## config.mk

```make
export PLATFORM = ihp-sg13g2
export DESIGN_NAME = pi_loop_filter_param
export DESIGN_NICKNAME = d
export VERILOG_FILES = /design/src/rtl/pi_loop_filter_param.sv
export SDC_FILE = /design/constraint.sdc
export NUM_CORES = 2
export LEC_CHECK = 0
export ABC_CLOCK_PERIOD_IN_PS = 8900
export BUFFER_PORTS_ARGS = -buffer_cell sg13g2_buf_2
export CORE_MARGIN = 24
export CORE_UTILIZATION = 50
export DETAILED_ROUTE_END_ITERATION = 8
export SETUP_SLACK_MARGIN = 0.15
export SLEW_MARGIN = 30
export SYNTH_ARGS = -nofsm -noshare
export SYNTH_HDL_FRONTEND = slang
export SYNTH_SLANG_ARGS = --single-unit
```

## constraint.sdc

```tcl
create_clock -name clk -period 8.9 [get_ports clk]
set_input_delay 1.335 -clock clk [delete_from_list [all_inputs] [get_ports clk]]
set_output_delay 1.335 -clock clk [all_outputs]
set_load 0.01 [all_outputs]
```

## src/rtl/pi_loop_filter_param.sv

```systemverilog
// pi_loop_filter_param
//   PI loop filter for the Gardner symbol-timing loop. Takes the signed TED
//   error, runs it through a proportional path and a saturating integral path,
//   and produces the NCO frequency word. Each accepted sample is processed by a
//   four-state sequence (IDLE -> MULT -> ACC -> OUT). fe_valid rises three
//   clocks after the accepting edge.
//
//   Optional feature macro: LOCK_DETECT_EN
//     defined   -> lock detector counts consecutive accepted samples with
//                  |err| < LOCK_THR and asserts lock after LOCK_CNT of them.
//     undefined -> no counter; lock is tied 0.
//
// Ports
//   clk        clock
//   reset      asynchronous active-high reset
//   err_valid  1-cycle qualifier for err
//   err        signed timing error, Q(ERR_W-FRAC_W).FRAC_W
//   kp_in      proportional gain to load, Q1.(GAIN_W-1)
//   ki_in      integral gain to load, Q1.(GAIN_W-1)
//   gain_load  load kp_in/ki_in (deferred to IDLE if a sample is in flight)
//   freeze     hold the integrator; the P path stays active
//   ovr_clr    clear the sticky overrun flag
//   fe         signed filter output; holds between strobes
//   fe_valid   1-cycle strobe, fe updated
//   busy       sample in flight (MULT/ACC/OUT)
//   sat_flag   fe was clipped on this fe_valid
//   overrun    sticky: err_valid arrived while busy
//   lock       lock indication (0 unless LOCK_DETECT_EN)
module pi_loop_filter_param #(
  parameter int ERR_W    = 32,
  parameter int FRAC_W   = 16,
  parameter int GAIN_W   = 16,
  parameter int INT_W    = 40,
  parameter int KP_RST   = 16384,
  parameter int KI_RST   = 1638,
  parameter int LOCK_THR = 4096,
  parameter int LOCK_CNT = 16
) (
  input  logic                     clk,
  input  logic                     reset,
  input  logic                     err_valid,
  input  logic signed [ERR_W-1:0]  err,
  input  logic signed [GAIN_W-1:0] kp_in,
  input  logic signed [GAIN_W-1:0] ki_in,
  input  logic                     gain_load,
  input  logic                     freeze,
  input  logic                     ovr_clr,
  output logic signed [ERR_W-1:0]  fe,
  output logic                     fe_valid,
  output logic                     busy,
  output logic                     sat_flag,
  output logic                     overrun,
  output logic                     lock
);

  localparam int PW = ERR_W + GAIN_W;   // proportional product width
  localparam int IW = INT_W + GAIN_W;   // integral product width (>= PW)
  localparam int SW = IW + 1;           // output sum width

  localparam logic signed [SW-1:0] FE_MAX = {{(SW-ERR_W+1){1'b0}}, {(ERR_W-1){1'b1}}};
  localparam logic signed [SW-1:0] FE_MIN = {{(SW-ERR_W+1){1'b1}}, {(ERR_W-1){1'b0}}};

  if (INT_W < ERR_W || FRAC_W >= ERR_W || LOCK_CNT < 1 || LOCK_THR < 1) begin : g_bad_params
    $error("pi_loop_filter_param: illegal parameter combination");
  end

  typedef enum logic [1:0] {S_IDLE, S_MULT, S_ACC, S_OUT} state_t;

  state_t                   state_q, state_d;
  logic                     accept;
  logic signed [ERR_W-1:0]  err_q;
  logic signed [INT_W-1:0]  integ_q, integ_d;
  logic signed [INT_W:0]    integ_sum;
  logic signed [PW-1:0]     p_q, p_d, p_sh;
  logic signed [IW-1:0]     i_q, i_d, i_sh;
  logic signed [SW-1:0]     out_sum;
  logic signed [GAIN_W-1:0] kp_q, ki_q, kp_pend_q, ki_pend_q;
  logic                     pend_q;
  logic signed [ERR_W-1:0]  fe_q, fe_d;
  logic                     sat_q, sat_d;
  logic                     fe_valid_q;
  logic                     ovr_q;

  always_ff @(posedge clk or posedge reset) begin
    if (reset) state_q <= S_IDLE;
    else       state_q <= state_d;
  end

  always_comb begin
    state_d = state_q;
    accept  = 1'b0;
    case (state_q)
      S_IDLE: if (err_valid) begin
        state_d = S_MULT;
        accept  = 1'b1;
      end
      S_MULT:  state_d = S_ACC;
      S_ACC:   state_d = S_OUT;
      S_OUT:   state_d = S_IDLE;
      default: state_d = S_IDLE;
    endcase
  end

  // Integrator: one bit of headroom, clamp on signed overflow instead of wrapping.
  always_comb begin
    integ_sum = (INT_W+1)'(integ_q) + (INT_W+1)'(err_q);
    if (integ_sum[INT_W] != integ_sum[INT_W-1])
      integ_d = {integ_sum[INT_W], {(INT_W-1){~integ_sum[INT_W]}}};
    else
      integ_d = integ_sum[INT_W-1:0];
  end

  assign p_d = PW'(kp_q) * PW'(err_q);
  assign i_d = IW'(ki_q) * IW'(integ_q);

  // Arithmetic shifts floor toward -inf; sum is wide enough to never wrap.
  always_comb begin
    p_sh    = p_q >>> (GAIN_W-1);
    i_sh    = i_q >>> (GAIN_W-1);
    out_sum = SW'(p_sh) + SW'(i_sh);
    sat_d   = 1'b1;
    if (out_sum > FE_MAX)      fe_d = {1'b0, {(ERR_W-1){1'b1}}};
    else if (out_sum < FE_MIN) fe_d = {1'b1, {(ERR_W-1){1'b0}}};
    else begin
      fe_d  = out_sum[ERR_W-1:0];
      sat_d = 1'b0;
    end
  end

  always_ff @(posedge clk or posedge reset) begin
    if (reset) begin
      err_q      <= '0;
      integ_q    <= '0;
      p_q        <= '0;
      i_q        <= '0;
      fe_q       <= '0;
      sat_q      <= 1'b0;
      fe_valid_q <= 1'b0;
      ovr_q      <= 1'b0;
    end else begin
      fe_valid_q <= 1'b0;
      if (accept) err_q <= err;
      case (state_q)
        S_MULT: begin
          if (!freeze) integ_q <= integ_d;
          p_q <= p_d;
        end
        S_ACC: i_q <= i_d;
        S_OUT: begin
          fe_q       <= fe_d;
          sat_q      <= sat_d;
          fe_valid_q <= 1'b1;
        end
        default: ;
      endcase
      // Set has priority over clear.
      if (err_valid && state_q != S_IDLE) ovr_q <= 1'b1;
      else if (ovr_clr)                   ovr_q <= 1'b0;
    end
  end

  // Gains: direct load only when idle and not accepting; otherwise shadowed
  // and committed on the OUT->IDLE edge so the in-flight sample keeps old gains.
  always_ff @(posedge clk or posedge reset) begin
    if (reset) begin
      kp_q      <= GAIN_W'(KP_RST);
      ki_q      <= GAIN_W'(KI_RST);
      kp_pend_q <= '0;
      ki_pend_q <= '0;
      pend_q    <= 1'b0;
    end else if (state_q == S_OUT) begin
      pend_q <= 1'b0;
      if (gain_load) begin
        kp_q <= kp_in;
        ki_q <= ki_in;
      end else if (pend_q) begin
        kp_q <= kp_pend_q;
        ki_q <= ki_pend_q;
      end
    end else if (gain_load) begin
      if (state_q == S_IDLE && !err_valid) begin
        kp_q <= kp_in;
        ki_q <= ki_in;
      end else begin
        kp_pend_q <= kp_in;
        ki_pend_q <= ki_in;
        pend_q    <= 1'b1;
      end
    end
  end

`ifdef LOCK_DETECT_EN
  localparam int CNT_W = $clog2(LOCK_CNT + 1);
  localparam logic signed [ERR_W-1:0] THR = ERR_W'(LOCK_THR);

  logic [CNT_W-1:0] cnt_q;
  logic             lock_q;
  logic             in_thr;

  assign in_thr = (err_q < THR) && (err_q > -THR);

  // Evaluated in OUT so lock changes together with fe_valid.
  always_ff @(posedge clk or posedge reset) begin
    if (reset) begin
      cnt_q  <= '0;
      lock_q <= 1'b0;
    end else if (state_q == S_OUT) begin
      if (in_thr) begin
        if (cnt_q != CNT_W'(LOCK_CNT)) cnt_q <= cnt_q + 1'b1;
        lock_q <= (cnt_q >= CNT_W'(LOCK_CNT - 1));
      end else begin
        cnt_q  <= '0;
        lock_q <= 1'b0;
      end
    end
  end

  assign lock = lock_q;
`else
  assign lock = 1'b0;
`endif

  assign fe       = fe_q;
  assign fe_valid = fe_valid_q;
  assign sat_flag = sat_q;
  assign overrun  = ovr_q;
  assign busy     = (state_q != S_IDLE);

endmodule

```

Yosys cells after proc, flatten, opt, wreduce, memory -nomap -nowiden
Index checks and enable logic that the tools add are counted.

Register bits after elaboration: 278. Bits of input ports: 70. Output and inout port bits: 37. Logic and storage cells: 68.

Add/subtract/negate cells: 2. Multipliers: 2. Order comparisons: 2. Equal/unequal tests: 6. Mux-type cells: 25. Bitwise operators: 4. Reductions and logical operators: 13.

Operators with widths (count): $mux 16 (10); $mux 32 (2); $mul 16x40->56 (1); $mul 16x32->48 (1); $add 33x41->42 (1); $gt 42x32->1 const B (1); $lt 42x32->1 const B (1); $add 40x32->41 (1); $mux 40 (1); $mux 1 (10); $reduce_bool 2->1 (5); $pmux 2 s4 (1); $reduce_and 3->1 (2); $eq 2x2->1 const B (2); $ne 2x2->1 const B (2); $not 1->1 (4); $reduce_and 2->1 (2); $eq 2x1->1 const B (1); $logic_and 1x1->1 (2); $logic_not 2->1 (1); $mux 2 (1); $logic_not 1->1 (1); $ne 1x1->1 (1).

Longest topological paths before layout
Depth after elaboration: 5. Mapped depth: 48. Gate-level depth less buffers: 36.

Least setup slack after synthesis
No wires, ideal clock.

Kind: flip-flop to flip-flop. From: register ki_q[1]. To: register i_q[52]. Library setup time: 0.128 ns. Arrival time: 4.594 ns. Required time: 8.772 ns. Path slack: 4.177 ns. Cell stages (with the launch flop): 46. Buffers on the path: 10. Clock period less this slack: 4.723 ns. Cells stage by stage: dfrbpq_1 > buf_8 > nand2b_1 > buf_2 > xnor2_1 > xnor2_1 > a21o_1 > buf_2 > a22oi_1 > buf_2 > or3_1 > buf_2 > and3_1 > buf_2 > or3_1 > and3_1 > or2_1 > buf_2 > [... 10 more ...] > o21ai_1 > o21ai_1 > a221oi_1 > buf_4 > o21ai_1 > a21oi_2 > o21ai_1 > a22oi_1 > buf_4 > o21ai_1 > a21oi_1 > o21ai_1 > buf_4 > nand2_1 > a21oi_1 > nor2_2 > xor2_1 > o21ai_1.

Longest elaborated chain between the ends: 1.

Ends and longest elaborated chain: start: declaration (RTL line 77) `logic signed [GAIN_W-1:0] kp_q, ki_q, kp_pend_q, ki_pend_q;`; start signal: assignment (RTL line 167) `ki_q <= GAIN_W'(KI_RST);`; start signal: assignment (RTL line 175) `ki_q <= ki_in;`; start signal: assignment (RTL line 178) `ki_q <= ki_pend_q;`; $mul 16x40->56 (RTL line 114) `assign i_d = IW'(ki_q) * IW'(integ_q);`; end signal: assignment (RTL line 148) `S_ACC: i_q <= i_d;`; end: declaration (RTL line 75) `logic signed [IW-1:0] i_q, i_d, i_sh;`.

Every way passes these cells. A chain may end at the register's enable or synchronous reset.

Final worst setup path
From: register integ_q[1]. To: register i_q[54].

Longest elaborated chain between the ends: 1.

Ends and longest elaborated chain: start: declaration (RTL line 72) `logic signed [INT_W-1:0] integ_q, integ_d;`; start signal: assignment (RTL line 145) `if (!freeze) integ_q <= integ_d;`; $mul 16x40->56 (RTL line 114).

Every way passes these cells.

==> impl_metrics.ini <==
[outcome]
status = completed

[detailed_routing]
drc = 0
drt_iter0_markers = 4237
wl_um = 275000
vias = 67600
vias_per_cell = 6.39
ant_nets = 0
drt-pass1-iter-count = 5
wire_per_inst_um = 26.1

[floorplan]
initial_utilization_pct = 50.6
taps = 0
die_area_mm2 = 0.293
io_pins = 107
core-area_mm2 = 0.240
dieWidth_um = 541
fp.dieH_um = 541
num_rows = 129

[setup_path]
cp-end-kind = register
crit_arrival_ns = 6.75
crit_path_start = integ_q[1]$_DFFE_PP0P_
path_max_fanout = 8
r2r-start = integ_q[1]$_DFFE_PP0P_
cp_slowest_cell = nand4_1
required_ns = 9.04
endpoint = i_q[54]$_DFFE_PP0P_
crit_path_frequent_cell = o21ai_1
crit_path_start_kind = register
r2r-end = i_q[54]$_DFFE_PP0P_
cpPeakStageDelay_ns = 0.41
ff2ff_path_depth = 38
rrSetupSlack_ns = 2.29
path_class = reg2reg

[cts]
clk_path_buf_depth = 3
clock-root-buffer = buf_16
cts_hold_buf = 0
postCtsSetupRepairBufs = 0
cts-htree-levels = 3
cts_resized = 0
clkSinkCount = 248
clk_latency_ns = 0.29
cts_tree = done
cts_inserted_buffers = 41
path_clk_slew_ns = 0.03

[timing]
final.setup.tns_ns = 0
setup_ws_ns = 2.29
skew_ns = 0.0158
drv_fanout = 0
drv_slew = 0
setup_viol = 0
tightest_slew_ns = 0.624
hold_viol = 0
period_needed_ns = 6.61
fin_crit_sh_pct = 74.3
max_slew_margin_pct = 75.1
fmax_ghz = 0.151
whs_ns = 0.283
rsz0062_at_grt = false

[logic_synthesis]
avgSynthCellArea_um2 = 11.0
seq_area_frac_synth_pct = 9.98
synthFlopType = dfrbpq_1
synth.cell_area_mm2 = 0.122
yosys_warnings = 1
netlist-cell-type-count = 42
ys_ff_latch = 248
synth_nets = 11100
synthCells = 11000

[layout]
final_cell_mix = nand2_1, xnor2_1, o21ai_1
synthToLayoutAreaGrowth_pct = -4.46
post-route-util_pct = 48.4
fillCellCount = 15100
drive_above_1_share_pct = 2.28
final_common_cell = nand2_1
finalNetCount = 10600

[global_route]
grt-ovfl-total = 0
grt_usage_pct = 11.6
grt_pass1_vias = 62800
grt_pass1_wl_um = 419000
grt_antenna_before_repair = 1
grt_max_degree = 9

[placement]
portBuffers = 105
place_hpwl_um = 233000
place.gp.congestion = 0.502
pre_cts_ws_ns = 2.39

[job]
maxCapViolations = 0

[worst_hold_path]
holdCritPathClass = reg2reg
## sequential cells by signal, summed over array words and instances, names as in the netlist, 2 cells and up
signal / count
state_q: 2
ki_pend_q: 16
integ_q: 40
kp_q: 16
p_q: 33
i_q: 41
kp_pend_q: 16
err_q: 32
fe: 32
ki_q: 16
## cell families (layout without fill, tap and decap cells)
| group | Yosys count | in the layout | share of synthesized area [%] |
|---|---|---|---|
| AOI/OAI and AO/OA | 2400 | 2400 | 19.2 |
| buffers and inverters | 1515 | 1066 | 11.8 |
| muxes | 116 | 116 | 1.73 |
| and+or+nand+nor | 4459 | 4459 | 30.0 |
| other | 1 | 2 | 0.00596 |
| xor gates and xnor gates | 2279 | 2279 | 27.2 |
| DFF | 248 | 248 | 9.98 |
## cells in the mapped netlist (25+ instances only)
library cell,count,share of area (%)
nor2b_1,257,1.9
dfrbpq_1,248,10
buf_1,745,4.4
a221oi_1,64,0.76
buf_4,107,1.3
and3_1,45,0.47
nand2_1,1793,11
inv_1,286,1.3
buf_2,232,1.7
nor4_1,25,0.22
xor2_1,491,5.9
o21ai_1,1141,8.5
nand4_1,81,0.72
mux2_1,116,1.7
nand2b_1,376,2.8
nor3_1,101,0.75
buf_8,118,2.3
nor2b_2,25,0.26
a22oi_1,188,1.7
a21o_1,222,2.3
and4_1,26,0.31
or2_1,274,2.0
xnor2_1,1788,21
nor2_1,917,5.5
and2_1,287,2.1
a21oi_1,763,5.7
or3_1,42,0.44
nand3_1,141,1.1
## per-layer routing
metal	GRT usage [%]	routed length, um	vias up
Metal5	0	83	-
Metal4	0.468	15700	14
Metal3	19.1	124000	2254
Metal2	27.7	136000	30700
Metal1	-	-	34600
## critical path: cells and delay by family (launching register included)
family / cells / cell delay (ns)
xor+xnor: 5 / 0.99
buf+inv: 5 / 0.94
simple gates: 9 / 1.72
flops: 1 / 0.22
compound gates: 19 / 2.59
## worst min-delay path by stage
stage | start | end | slack (ns) | cells after the start
2_1_floorplan | pend_q$_DFFE_PP0P_ | pend_q$_DFFE_PP0P_ | 0.27 | 2
3_3_place_gp | fe[31]$_DFFE_PP0P_ | fe[31]$_DFFE_PP0P_ | 0.27 | 2
6_report | fe[31]$_DFFE_PP0P_ | fe[31]$_DFFE_PP0P_ | 0.28 | 2
4_1_cts | fe[31]$_DFFE_PP0P_ | fe[31]$_DFFE_PP0P_ | 0.28 | 2
5_1_grt | fe[31]$_DFFE_PP0P_ | fe[31]$_DFFE_PP0P_ | 0.30 | 2
3_5_place_dp | fe[31]$_DFFE_PP0P_ | fe[31]$_DFFE_PP0P_ | 0.28 | 2
## final cells by class
type | count | area [um^2] | share of cell area (%)
clock buffers | 41 | 1860 | 1.60
clock inverters | 3 | 25.4 | 0.0218
multi-input cells | 9254 | 95100 | 81.8
tie cells | 1 | 7.26 | 0.00624
inverters | 292 | 1600 | 1.38
diodes | 1 | 5.44 | 0.00468
flip-flops and latches | 248 | 12100 | 10.4
repair buffers | 730 | 5490 | 4.72
## metrics by stage
stage          instances  cell area, um^2
6_report           10600           116000
5_1_grt            10600           116000
4_1_cts            10600           116000
3_5_place_dp       10500           114000
3_3_place_gp       10500           114000
2_1_floorplan      11000           122000
Power is left out: the tool's default activity adds up to more than one toggle a clock period on the data nets, which glitch-free logic cannot reach.
